--- src/rtl/port_queue_scheduler.sv ---
// Per-output-port priority queue scheduler: eight saturating packet counters
// and a two-state dequeue FSM. Define STRICT_PRIO_EN for strict priority instead of WRR.
module port_queue_scheduler #(
  parameter logic [1:0] PORT_ID = 2'd0,
  parameter int         CNT_W   = 6
) (
  input  logic       i_clk,
  input  logic       i_rst_n,
  input  logic       i_enq_valid,
  input  logic [4:0] i_enq_queue_sel,
  input  logic       i_deq_ack,
  output logic       o_deq_req,
  output logic [2:0] o_deq_prio,
  output logic [7:0] o_q_nonempty,
  output logic       o_enq_drop
);

  typedef enum logic {IDLE, REQ} state_e;

  localparam logic [CNT_W-1:0] CNT_MAX = '1;
  localparam logic [CNT_W-1:0] CNT_ONE = CNT_W'(1);

  state_e           state_q, state_d;
  logic [CNT_W-1:0] cnt_q [8];
  logic [CNT_W-1:0] cnt_d [8];
  logic [2:0]       prio_q, prio_d;
  logic             drop_q, drop_d;
  logic             enq_acc, deq_fire;
  logic [7:0]       inc_v, dec_v;
  logic [2:0]       sel_prio;

  assign enq_acc  = i_enq_valid && (i_enq_queue_sel[1:0] == PORT_ID);
  assign deq_fire = (state_q == REQ) && i_deq_ack;
  assign inc_v    = enq_acc  ? (8'b1 << i_enq_queue_sel[4:2]) : 8'b0;
  assign dec_v    = deq_fire ? (8'b1 << prio_q) : 8'b0;

  always_comb begin
    drop_d       = 1'b0;
    o_q_nonempty = '0;
    for (int p = 0; p < 8; p++) begin
      cnt_d[p]        = cnt_q[p];
      o_q_nonempty[p] = |cnt_q[p];
      if (inc_v[p] && !dec_v[p]) begin
        if (cnt_q[p] == CNT_MAX) drop_d = 1'b1;
        else                     cnt_d[p] = cnt_q[p] + CNT_ONE;
      end else if (dec_v[p] && !inc_v[p] && (cnt_q[p] != '0)) begin
        cnt_d[p] = cnt_q[p] - CNT_ONE;
      end
    end
  end

`ifdef STRICT_PRIO_EN
  always_comb begin
    sel_prio = 3'd0;
    for (int p = 0; p < 8; p++) begin
      if (o_q_nonempty[p]) sel_prio = 3'(p);
    end
  end
`else
  logic [2:0] ptr_q, ptr_d;
  logic [3:0] credit_q, credit_d;
  logic [2:0] scan_prio, scan_idx;
  logic       keep_ptr;

  // Walk offsets 8 down to 1 so the last hit is the nearest queue below ptr;
  // offset 8 lands on ptr itself, letting an exhausted ptr win when it is the only one left.
  always_comb begin
    scan_prio = ptr_q;
    scan_idx  = ptr_q;
    for (int k = 8; k >= 1; k--) begin
      scan_idx = ptr_q - 3'(k);
      if (o_q_nonempty[scan_idx]) scan_prio = scan_idx;
    end
  end

  assign keep_ptr = o_q_nonempty[ptr_q] && (credit_q < ({1'b0, ptr_q} + 4'd1));
  assign sel_prio = keep_ptr ? ptr_q : scan_prio;
`endif

  always_comb begin
    state_d = state_q;
    prio_d  = prio_q;
`ifndef STRICT_PRIO_EN
    ptr_d    = ptr_q;
    credit_d = credit_q;
`endif
    case (state_q)
      IDLE: begin
        if (|o_q_nonempty) begin
          prio_d  = sel_prio;
          state_d = REQ;
`ifndef STRICT_PRIO_EN
          if (!keep_ptr) begin
            ptr_d    = scan_prio;
            credit_d = 4'd0;
          end
`endif
        end
      end
      REQ: begin
        if (i_deq_ack) begin
          state_d = IDLE;
`ifndef STRICT_PRIO_EN
          if (credit_q != 4'hF) credit_d = credit_q + 4'd1;
`endif
        end
      end
      default: state_d = IDLE;
    endcase
  end

  always_ff @(posedge i_clk or negedge i_rst_n) begin
    if (!i_rst_n) begin
      state_q <= IDLE;
      prio_q  <= 3'd0;
      drop_q  <= 1'b0;
      for (int p = 0; p < 8; p++) cnt_q[p] <= '0;
`ifndef STRICT_PRIO_EN
      ptr_q    <= 3'd7;
      credit_q <= 4'd0;
`endif
    end else begin
      state_q <= state_d;
      prio_q  <= prio_d;
      drop_q  <= drop_d;
      for (int p = 0; p < 8; p++) cnt_q[p] <= cnt_d[p];
`ifndef STRICT_PRIO_EN
      ptr_q    <= ptr_d;
      credit_q <= credit_d;
`endif
    end
  end

  assign o_deq_req  = (state_q == REQ);
  assign o_deq_prio = prio_q;
  assign o_enq_drop = drop_q;

endmodule

--- config.mk ---
export PLATFORM = ihp-sg13g2
export DESIGN_NAME = port_queue_scheduler
export DESIGN_NICKNAME = d
export VERILOG_FILES = /design/src/rtl/port_queue_scheduler.sv
export SDC_FILE = /design/constraint.sdc
export NUM_CORES = 1
export LEC_CHECK = 0
export ABC_AREA = 1
export BUFFER_PORTS_ARGS = -buffer_cell sg13g2_buf_2
export CAP_MARGIN = 20
export CORE_ASPECT_RATIO = 0.7
export CORE_MARGIN = 25
export CORE_UTILIZATION = 60
export DETAILED_ROUTE_END_ITERATION = 8
export PLACE_DENSITY_LB_ADDON = 0.25
export SLEW_MARGIN = 10
export SYNTH_ARGS = -nofsm -noshare
export SYNTH_HDL_FRONTEND = slang
export SYNTH_SLANG_ARGS = --single-unit
--- constraint.sdc ---
create_clock -name i_clk -period 1.82 [get_ports i_clk]
set_input_delay 0.364 -clock i_clk [delete_from_list [all_inputs] [get_ports i_clk]]
set_output_delay 0.364 -clock i_clk [all_outputs]
set_load 0.02 [all_outputs]
==> reports/qor.yml, run 1 <==
outcome:
  status: "finished, violations left"
  violations: "fanout limit"
worst_setup_path:
  cp_num_cells: 15
  worst-r2r-cell-count: 15
  r2r_setup_slack_ns: 0.14
  worst_setup_path_start_kind: "register"
  cp_max_fo: 7
  rr_startpoint: "o_deq_req"
  cp_data_arrival_time_ns: 1.84
  crit_slowest_cell: "dfrbpq_2"
  crit_end: "cnt_q[41]"
  end_kind: "register"
  max_stage_delay_ns: 0.22
  cp_top_family: "simple AND/OR/NAND/NOR gates"
  required_ns: 1.99
  worst-path-buf-inv: 4
  worstSetupPathType: "register to register"
  r2r-end: "cnt_q[41]"
  path_common_cell: "nor2_1"
  crit_chain: "inv_2 -> nor3_2 -> nand3_1 -> nand2_2 -> buf_2 -> inv_2 -> nor2_1 -> inv_1 -> a21oi_2 -> nand2_2 -> and2_1 -> nor2_2 -> nor2_1 -> nor2_1 -> nor2_1"
  startpoint: "o_deq_req"
grt:
  grt_first_pass_wirelength_um: 25400
  antenna_found_initial: 0
  grt_pass1_vias: 4270
  overflow: 0
  track_usage_pct: 7.68
  grt_max_degree: 17
logic_synthesis:
  synth_area_mm2: 0.00830
  yosysUniqueCellTypes: 33
  synth_top_area_cell: "dfrbpq_1"
  synth_cells: 656
  synth_commonest_cells: "nand2_1, nor2_1, inv_1"
  ys_ff_latch: 60
  synthTopCellsByArea: "dfrbpq_1, nand2_1, nor2_1"
  yosys_warnings: 1
  netlist.area_leader.share_pct: 35.4
  syn_avg_cell_area_um2: 12.7
  synth-seq-area-share_pct: 35.4
  synth_top_flop_cell: "dfrbpq_1"
  mappedNetlistNets: 665
  synth_most_common_cell: "nand2_1"
drt:
  num_vias: 4372
  routed_wirelength_um: 15800
  drt-initial-drc-count: 361
  drc: 0
  viasPerCell: 6.03
  first_pass_iters: 5
  wire_per_inst_um: 21.8
  drtAntennaViolNets: 0
floorplanning:
  die_y_um: 148
  dieArea_mm2: 0.0283
  die_w_um: 191
  num_tap_cells: 0
  initial_core_util_pct: 62.9
  io_pins: 22
  rows: 25
  core-area_mm2: 0.0132
cells_and_area:
  final_nets: 732
  syn2layout_area_growth_pct: 14.0
  n_antenna_cell: 0
  drive_gt1_share_pct: 17.2
clock_tree:
  root_buffer: "buf_8"
  cts_made_buffers: 17
  postCtsHoldBufs: 0
  ctsLongestPathBuffers: 2
  worstSkewPairLatency_ns: 0.29
  htreeDepth: 4
  cts.sinks: 60
  cts_tree: "built"
  clkTransAtPathRegs_ns: 0.03
timing:
  finalHoldViolCount: 0
  rsz0062_at_grt: "no"
  post-route-worst-setup-slack_ns: 0.142
  fin_crit_ns: 1.68
  worst_pin_slew_ns: 0.379
  fmax_mhz: 596
  fin_crit_sh_pct: 92.2
  final-setup-viol-count: 0
  slew_violations: 0
  drv_fanout: 1
  max-slew-margin-rel_pct: 84.9
  final.setup_skew_ns: 0.00897
power_and_ir_drop:
  finalPower_mw: 7.98
  vdd_drop_max_uv: 22000
  powerDensity_mw_per_mm2: 843
  p_leak_nw: 292
place:
  dp_hpwl_um: 12600
  gp_congestion: 0.484
  port_buffers: 21
  dp_worst_setup_slack_ns: -0.0186
flow_run:
  cap_violations: 0
hold_path:
  hold_path.class: "input port to register"
[worst min-delay path by stage]
stage / cells past startpoint / start / slack (ns) / to
2_1_floorplan: 1 / cnt_q[47] / 0.27 / cnt_q[47]
3_3_place_gp: 1 / cnt_q[11] / 0.28 / cnt_q[11]
3_5_place_dp: 1 / cnt_q[44] / 0.28 / cnt_q[44]
4_1_cts: 2 / i_deq_ack / 0.23 / o_deq_req
5_1_grt: 2 / i_deq_ack / 0.23 / o_deq_req
6_report: 2 / i_deq_ack / 0.24 / o_deq_req
[cell families after synthesis]
group / after synthesis / share of synthesized area [%]
flops: 60 / 35.4
xor+xnor: 55 / 9.62
buf+inv: 88 / 6.67
simple gates: 376 / 38.6
compound gates: 77 / 9.68
[metrics by stage]
step | utilization (%) | std cells | TNS, ns | hold slack (ns) | instance area [um^2]
3_3_place_gp | 65.5 | 701 | 0 | 0.281 | 8640
5_1_grt | 71.7 | 725 | 0 | 0.230 | 9460
2_1_floorplan | - | 656 | 0 | 0.267 | 8300
4_1_cts | 71.3 | 722 | 0 | 0.228 | 9410
6_report | 71.7 | 725 | 0 | 0.242 | 9460
3_5_place_dp | 65.5 | 701 | -0.0320 | 0.284 | 8640
[area by class of cell]
cell class | instances | area (um^2)
Multi-Input combinational cell | 508 | 4810
Fill cell | 642 | 3740
Sequential cell | 60 | 2940
Clock buffer | 17 | 749
Timing Repair Buffer | 63 | 526
Inverter | 73 | 415
Clock inverter | 4 | 21.8
[per-layer routing]
metal   routed length (um)  track usage [%]
Metal5                   0                0
Metal4                 742           0.0799
Metal3                7230             12.6
Metal2                7820             18.8
[worst register-to-register path, delay by kind of cell, from the launching register on]
family          cells  stage delay (ns)
compound gates      1             0.10
buf+inv             4             0.31
flops               1             0.22
simple gates       10             0.94
[repair_timing]
item                                    CTS  global route
gates resized for setup                   0             2
setup buffers                             0             3
endpoints found under the setup margin    0             8
[sequential cells by signal, indices dropped and copies added (netlist names)]
| signal | cells |
|---|---|
| cnt_q | 48 |
| credit_q | 4 |
| o_deq_prio | 3 |
| ptr_q | 3 |
| o_deq_req | 1 |
| o_enq_drop | 1 |
[report_power, final]
part,internal (mW),total [mW],switching [mW]
logic,1.21,3.05,1.83
clock network,1.32,1.82,0.501
registers,2.64,3.11,0.470
[cells in the final DEF (no fill, tap or decap), types with 3 or more instances in the layout]
cell,instances
nor4_1,3
xor2_1,13
nand2_1,138
dfrbpq_1,59
inv_2,7
o21ai_1,35
nand3b_1,3
xnor2_1,42
nor2_2,17
nor3_2,10
a21oi_1,22
nor2b_1,8
inv_1,69
nand4_1,8
nor3_1,8
nand2b_1,16
buf_16,16
buf_4,3
nor2_1,86
a21oi_2,18
nand2_2,22
buf_2,26
nand3_1,48
buf_1,34
No activity file was read; power rests on OpenSTA's default activity.
==> inputs of run 2 (changes only) <==
--- a/config.mk
+++ b/config.mk
@@ -8,7 +8,6 @@
 export ABC_AREA = 1
 export BUFFER_PORTS_ARGS = -buffer_cell sg13g2_buf_2
 export CAP_MARGIN = 20
-export CORE_ASPECT_RATIO = 0.7
 export CORE_MARGIN = 25
 export CORE_UTILIZATION = 60
 export DETAILED_ROUTE_END_ITERATION = 8
==> run 2 against run 1 <==
Largest power group unchanged. Design area decreased by 3.9%. Worst hold slack lost 0.031 ns. First-iteration DRC count down 0.55%. The run still ends with fanout limit unresolved.
==> reports/qor.yml, run 2 (same netlist as run 1, synthesis figures left out) <==
floorplanning:
  num_tap_cells: 0  # unchanged
  initial_core_util_pct: 62.5  # was 62.9%
  die_w_um: 168  # was 191 um
  rows: 30  # was 25
  dieArea_mm2: 0.0281  # was 0.0283 mm^2
  io_pins: 22  # unchanged
  die_y_um: 168  # was 148 um
  core-area_mm2: 0.0133  # was 0.0132 mm^2
timing:
  fmax_mhz: 588  # was 596 MHz
  slew_violations: 0  # unchanged
  fin_crit_sh_pct: 93.5  # was 92.2%
  final-setup-viol-count: 0  # unchanged
  finalHoldViolCount: 0  # unchanged
  final.setup_skew_ns: 0.00452  # was 0.00897 ns
  drv_fanout: 1  # unchanged
  tns_ns: 0  # unchanged
  max-slew-margin-rel_pct: 84.7  # was 84.9%
  rsz0062_at_grt: "no"  # unchanged
  worst_pin_slew_ns: 0.383  # was 0.379 ns
  fin_crit_ns: 1.70  # was 1.68 ns
drt:
  drt-initial-drc-count: 359  # was 361
  wire_per_inst_um: 20.6  # was 21.8 um
  route.metal4.wl_um: 833  # was 742 um
  metal2_length_um: 7750  # was 7820 um
  highest_layer: "Metal4"  # unchanged
  first_pass_iters: 4  # was 5
  routed_wirelength_um: 14900  # was 15,800 um
  drc: 0  # unchanged
  num_vias: 4357  # was 4,372
  drtAntennaViolNets: 0  # unchanged
  wl_metal3_um: 6310  # was 7230 um
  viasPerCell: 6.02  # was 6.03
place:
  gp_congestion: 0.500  # was 0.484
  dp_hpwl_um: 11800  # was 12,600 um
  port_buffers: 21  # unchanged
power_and_ir_drop:
  seqPwrFrac_pct: 43.5  # was 39.0%
  powerDensity_mw_per_mm2: 786  # was 843 mW/mm^2
  p_leak_nw: 310  # was 292 nW
  vdd_drop_max_uv: 13800  # was 22,000 uV
  finalPower_mw: 7.15  # was 7.98 mW
  switching_share_pct: 36.8  # was 35.2%
  p_switching_mw: 2.63  # was 2.81 mW
  power_frac_comb_pct: 41.9  # was 38.2%
  internal_power_mw: 4.51  # was 5.17 mW
  clockPowerShare_pct: 14.6  # was 22.8%
clock_tree:
  postCtsHoldBufs: 0  # unchanged
  worstSkewPairLatency_ns: 0.33  # was 0.29 ns
  htreeDepth: 4  # unchanged
  cts_tree: "built"  # unchanged
  root_buffer: "buf_4"  # was buf_8
  ctsLongestPathBuffers: 2  # unchanged
  cts_made_buffers: 17  # unchanged
  cts.sinks: 60  # unchanged
  clkTransAtPathRegs_ns: 0.03  # about the same
flow_run:
  cap_violations: 0  # unchanged
cells_and_area:
  n_antenna_cell: 0  # unchanged
  largest_register_ffs: 48  # unchanged
  fillers: 680  # was 642
  drive_gt1_share_pct: 17.3  # was 17.2%
  most-common-layout-cells: "nand2_1, nor2_1, inv_1, dfrbpq_1, nand3_1"  # unchanged
  syn2layout_area_growth_pct: 9.53  # was 14.0%
  top_register: "cnt_q"  # unchanged
  final_nets: 731  # was 732
  reg_top3: "cnt_q: 48 flops, credit_q: 4 flops"  # unchanged
  mostFrequentLayoutCell: "nand2_1"  # unchanged
  utilization_pct: 68.5  # was 71.7%
worst_setup_path:
  worstSetupPathType: "register to register"  # unchanged
  max_stage_delay_ns: 0.24  # was 0.22 ns
  required_ns: 2.02  # was 1.99 ns
  cp_max_fo: 7  # unchanged
  crit_chain: "and3_2 -> nand3_1 -> nand2_2 -> buf_1 -> inv_1 -> nor2_1 -> inv_1 -> a21oi_2 -> nand2_2 -> a21oi_2 -> nand3_1 -> xnor2_1"  # was inv_2 -> nor3_2 -> nand3_1 -> nand2_2 -> buf_2 -> inv_2 -> nor2_1 -> inv_1 -> a21oi_2 -> nand2_2 -> and2_1 -> nor2_2 -> nor2_1 -> nor2_1 -> nor2_1
  worst-path-buf-inv: 3  # was 4
  worst_setup_path_start_kind: "register"  # unchanged
  end_kind: "register"  # unchanged
  cp_top_family: "simple AND/OR/NAND/NOR gates"  # unchanged
  crit_slowest_cell: "dfrbpq_1"  # was dfrbpq_2
  cp_data_arrival_time_ns: 1.91  # was 1.84 ns
grt:
  overflow: 0  # unchanged
  grt_pass1_vias: 4221  # was 4,270
  track_usage_pct: 7.46  # was 7.68%
  grt_first_pass_wirelength_um: 25000  # was 25,400 um
  antenna_found_initial: 0  # unchanged
  grt_max_degree: 17  # unchanged
hold_path:
  hold_path.class: "input port to register"  # unchanged
outcome:
  violations: "fanout limit"  # unchanged
  status: "finished, violations left"  # unchanged
[run 2: power groups by stage]
stage / Sequential, mW / Combinational [mW] / Clock [mW]
CTS: 3.09 / 2.97 / 1.07
detailed placement: 3.10 / 2.94 / 0
global placement: 3.08 / 2.82 / 0
global route: 3.18 / 3.37 / 1.13
finish: 3.11 / 2.99 / 1.05
floorplan: 2.97 / 2.42 / 0
[run 2: path summary, 6_finish.rpt]
path	startpoint	endpoint	slack, ns	depth (start not counted)
min reg2reg	cnt_q[11]	cnt_q[11]	0.29	1
max	o_deq_prio[2]	cnt_q[17]	0.12	12
min	i_deq_ack	o_deq_req	0.21	2
max in group asynchronous	i_rst_n	cnt_q[38]	1.10	3
min in group asynchronous	i_rst_n	o_deq_prio[2]	0.26	1
max reg2reg	o_deq_prio[2]	cnt_q[17]	0.12	12
[run 2: what timing repair did]
item,4_1_cts,5_1_grt
resized for setup,0,2
setup buffers,0,4
endpoints found under the setup margin,0,9
[run 2: metrics by stage]
stage | worst slack, ns | cell area, um^2 | cells | hold slack (ns)
2_1_floorplan | 0.198 | 8300 | 656 | 0.267
3_3_place_gp | 0.0268 | 8640 | 700 | 0.282
3_5_place_dp | -0.0721 | 8640 | 700 | 0.285
4_1_cts | 0.0536 | 9050 | 721 | 0.199
5_1_grt | 0.00560 | 9090 | 724 | 0.200
6_report | 0.118 | 9090 | 724 | 0.210
[run 2: area by class of cell]
type                    count  area [um^2]  share of cell area [%]
clock inverters             4         21.8                   0.239
inverters                  73          415                    4.57
flip-flops and latches     60         2940                    32.4
clock buffers              17          392                    4.31
multi-input cells         508         4810                    52.9
repair buffers             62          512                    5.63
[run 2: routing by layer]
layer / GRT usage [%] / vias up
Metal1: - / 2269
Metal2: 19.1 / 1942
Metal3: 11.2 / 146
Metal4: 0.475 / 0
Metal5: 0 / -
[run 2: worst reg2reg max path, stage delays in order, from the launching register on]
cell and delay, ns:
dfrbpq_1 0.24, and3_2 0.19, nand3_1 0.16, nand2_2 0.10, buf_1 0.15, inv_1 0.09
nor2_1 0.11, inv_1 0.07, a21oi_2 0.11, nand2_2 0.08, a21oi_2 0.08, nand3_1 0.09
xnor2_1 0.12
==> inputs of run 3 (changes only) <==
--- a/config.mk
+++ b/config.mk
@@ -6,11 +6,11 @@
 export NUM_CORES = 1
 export LEC_CHECK = 0
 export ABC_AREA = 1
-export BUFFER_PORTS_ARGS = -buffer_cell sg13g2_buf_2
 export CAP_MARGIN = 20
 export CORE_MARGIN = 25
 export CORE_UTILIZATION = 60
 export DETAILED_ROUTE_END_ITERATION = 8
+export DONT_BUFFER_PORTS = 1
 export PLACE_DENSITY_LB_ADDON = 0.25
 export SLEW_MARGIN = 10
 export SYNTH_ARGS = -nofsm -noshare
==> run 3 against run 2 <==
Global-route usage decreased by 0.20 points. Worst hold slack worse by 0.10 ns. Critical path type unchanged. Setup slack better by 0.065 ns. Wire length is 1.1% lower. First-iteration DRC count fell by 30%. Sequential share of layout area increased by 0.97 points. Clock power is essentially flat. Total power decreased by 0.24%. The run still ends with fanout limit unresolved. Critical path depth up 1.
==> reports/qor.yml, run 3 (same netlist as run 1, synthesis figures left out) <==
outcome:
  status: "finished, violations left"  # unchanged
  violations: "fanout limit"  # unchanged
timing:
  rsz0062_at_grt: "no"  # unchanged
  fin_crit_ns: 1.64  # was 1.70 ns
  drv_fanout: 1  # unchanged
  slew_violations: 0  # unchanged
  worst_pin_slew_ns: 0.328  # was 0.383 ns
  tns_ns: 0  # unchanged
  finalHoldViolCount: 0  # unchanged
  max-slew-margin-rel_pct: 86.9  # was 84.7%
  fin_crit_sh_pct: 89.9  # was 93.5%
  final-setup-viol-count: 0  # unchanged
  fmax_mhz: 611  # was 588 MHz
  final.setup_skew_ns: 0.00417  # was 0.00452 ns
clock_tree:
  cts.sinks: 60  # unchanged
  cts_made_buffers: 17  # unchanged
  clkTransAtPathRegs_ns: 0.03  # about the same
  htreeDepth: 4  # unchanged
  worstSkewPairLatency_ns: 0.33  # about the same
  root_buffer: "buf_4"  # unchanged
  ctsLongestPathBuffers: 2  # unchanged
  cts_tree: "built"  # unchanged
drt:
  viasPerCell: 6.05  # was 6.02
  wire_per_inst_um: 21.2  # was 20.6 um
  drc: 0  # unchanged
  drt-initial-drc-count: 250  # was 359
  routed_wirelength_um: 14700  # was 14,900 um
  first_pass_iters: 4  # unchanged
  drtAntennaViolNets: 0  # unchanged
  num_vias: 4202  # was 4,357
power_and_ir_drop:
  powerDensity_mw_per_mm2: 806  # was 786 mW/mm^2
  p_leak_nw: 323  # was 310 nW
  finalPower_mw: 7.13  # was 7.15 mW
  vdd_drop_max_uv: 10900  # was 13,800 uV
grt:
  overflow: 0  # unchanged
  grt_first_pass_wirelength_um: 24200  # was 25,000 um
  track_usage_pct: 7.26  # was 7.46%
  grt_pass1_vias: 3982  # was 4,221
  grt_max_degree: 61  # was 17
  antenna_found_initial: 0  # unchanged
worst_setup_path:
  cp_top_family: "simple AND/OR/NAND/NOR gates"  # unchanged
  worst-path-buf-inv: 1  # was 3
  worst_setup_path_start_kind: "register"  # unchanged
  max_stage_delay_ns: 0.22  # was 0.24 ns
  crit_slowest_cell: "dfrbpq_1"  # unchanged
  cp_max_fo: 5  # was 7
  worstSetupPathType: "register to register"  # unchanged
  cp_data_arrival_time_ns: 1.85  # was 1.91 ns
  crit_chain: "nor2_1 -> nand3_1 -> nand2_1 -> nand3_1 -> and3_1 -> nor2_2 -> nand3_1 -> o21ai_1 -> buf_1 -> nand3_1 -> nand2_2 -> nand2_1 -> nand2_1"  # was and3_2 -> nand3_1 -> nand2_2 -> buf_1 -> inv_1 -> nor2_1 -> inv_1 -> a21oi_2 -> nand2_2 -> a21oi_2 -> nand3_1 -> xnor2_1
  path_common_cell: "nand3_1"
  required_ns: 2.03  # was 2.02 ns
  end_kind: "register"  # unchanged
floorplanning:
  num_tap_cells: 0  # unchanged
  core-area_mm2: 0.0133  # unchanged
  die_y_um: 168  # unchanged
  dieArea_mm2: 0.0281  # unchanged
  die_w_um: 168  # unchanged
  initial_core_util_pct: 62.5  # unchanged
  rows: 30  # unchanged
  io_pins: 22  # unchanged
place:
  dp_hpwl_um: 11300  # was 11,800 um
  gp_congestion: 0.499  # was 0.500
  port_buffers: 0  # was 21
flow_run:
  cap_violations: 0  # unchanged
cells_and_area:
  fillers: 688  # was 680
  top_register: "cnt_q"  # unchanged
  most-common-layout-cells: "nand2_1, nor2_1, inv_1, dfrbpq_1, nand3_1"  # unchanged
  drive_gt1_share_pct: 15.4  # was 17.3%
  n_antenna_cell: 0  # unchanged
  reg_top3: "cnt_q: 48 flops, credit_q: 4 flops"  # unchanged
  final_nets: 701  # was 731
  mostFrequentLayoutCell: "nand2_1"  # unchanged
  syn2layout_area_growth_pct: 6.54  # was 9.53%
  largest_register_ffs: 48  # unchanged
hold_path:
  hold_path.class: "input port to register"  # unchanged
run 3: metrics by stage:
step / hold slack [ns] / std cells / utilization [%] / cell area [um^2] / worst slack, ns
detailed placement: 0.288 / 668 / 63.0 / 8360 / 0.0154
floorplan: 0.267 / 656 / - / 8300 / 0.198
global placement: 0.280 / 668 / 63.0 / 8360 / 0.120
CTS: 0.102 / 689 / 66.1 / 8770 / 0.0805
finish: 0.111 / 694 / 66.6 / 8840 / 0.183
global route: 0.0835 / 694 / 66.6 / 8840 / 0.0123
run 3: final cells by class:
class | instances | area, um^2 | area share, %
Inverter | 73 | 417 | 4.72
Timing Repair Buffer | 32 | 241 | 2.73
Clock buffer | 17 | 392 | 4.43
Multi-Input combinational cell | 508 | 4820 | 54.5
Clock inverter | 4 | 21.8 | 0.246
Sequential cell | 60 | 2950 | 33.3
run 3: final timing paths:
| check | slack, ns | start | cells after the start | to |
|---|---|---|---|---|
| setup / recovery | 0.18 | cnt_q[10] | 13 | o_deq_prio[1] |
| hold / removal | 0.11 | i_deq_ack | 1 | o_deq_req |
| setup reg to reg | 0.18 | cnt_q[10] | 13 | o_deq_prio[1] |
| hold reg to reg | 0.29 | cnt_q[47] | 1 | cnt_q[47] |
| max in group asynchronous | 1.64 | i_rst_n | 0 | cnt_q[26] |
| min in group asynchronous | 0.14 | i_rst_n | 0 | credit_q[2] |
run 3: metal layers:
layer / track usage, % / routed length (um) / part of all wire (%)
Metal4: 0.174 / 586 / 4.0
Metal3: 10.3 / 5980 / 41
Metal2: 19.6 / 8160 / 55
Metal5: 0 / 0 / 0
run 3: report_power, final:
part / switching, mW / internal, mW
Clock: 0.403 / 0.667
Combinational: 1.76 / 1.19
Sequential: 0.465 / 2.65
run 3: timing repair:
item / 4_1_cts / 5_1_grt
resized for setup: 0 / 10
setup buffers: 0 / 5
hold buffers: 0 / 0
hold endpoints to repair: 0 / 0
setup endpoints to repair: 0 / 6
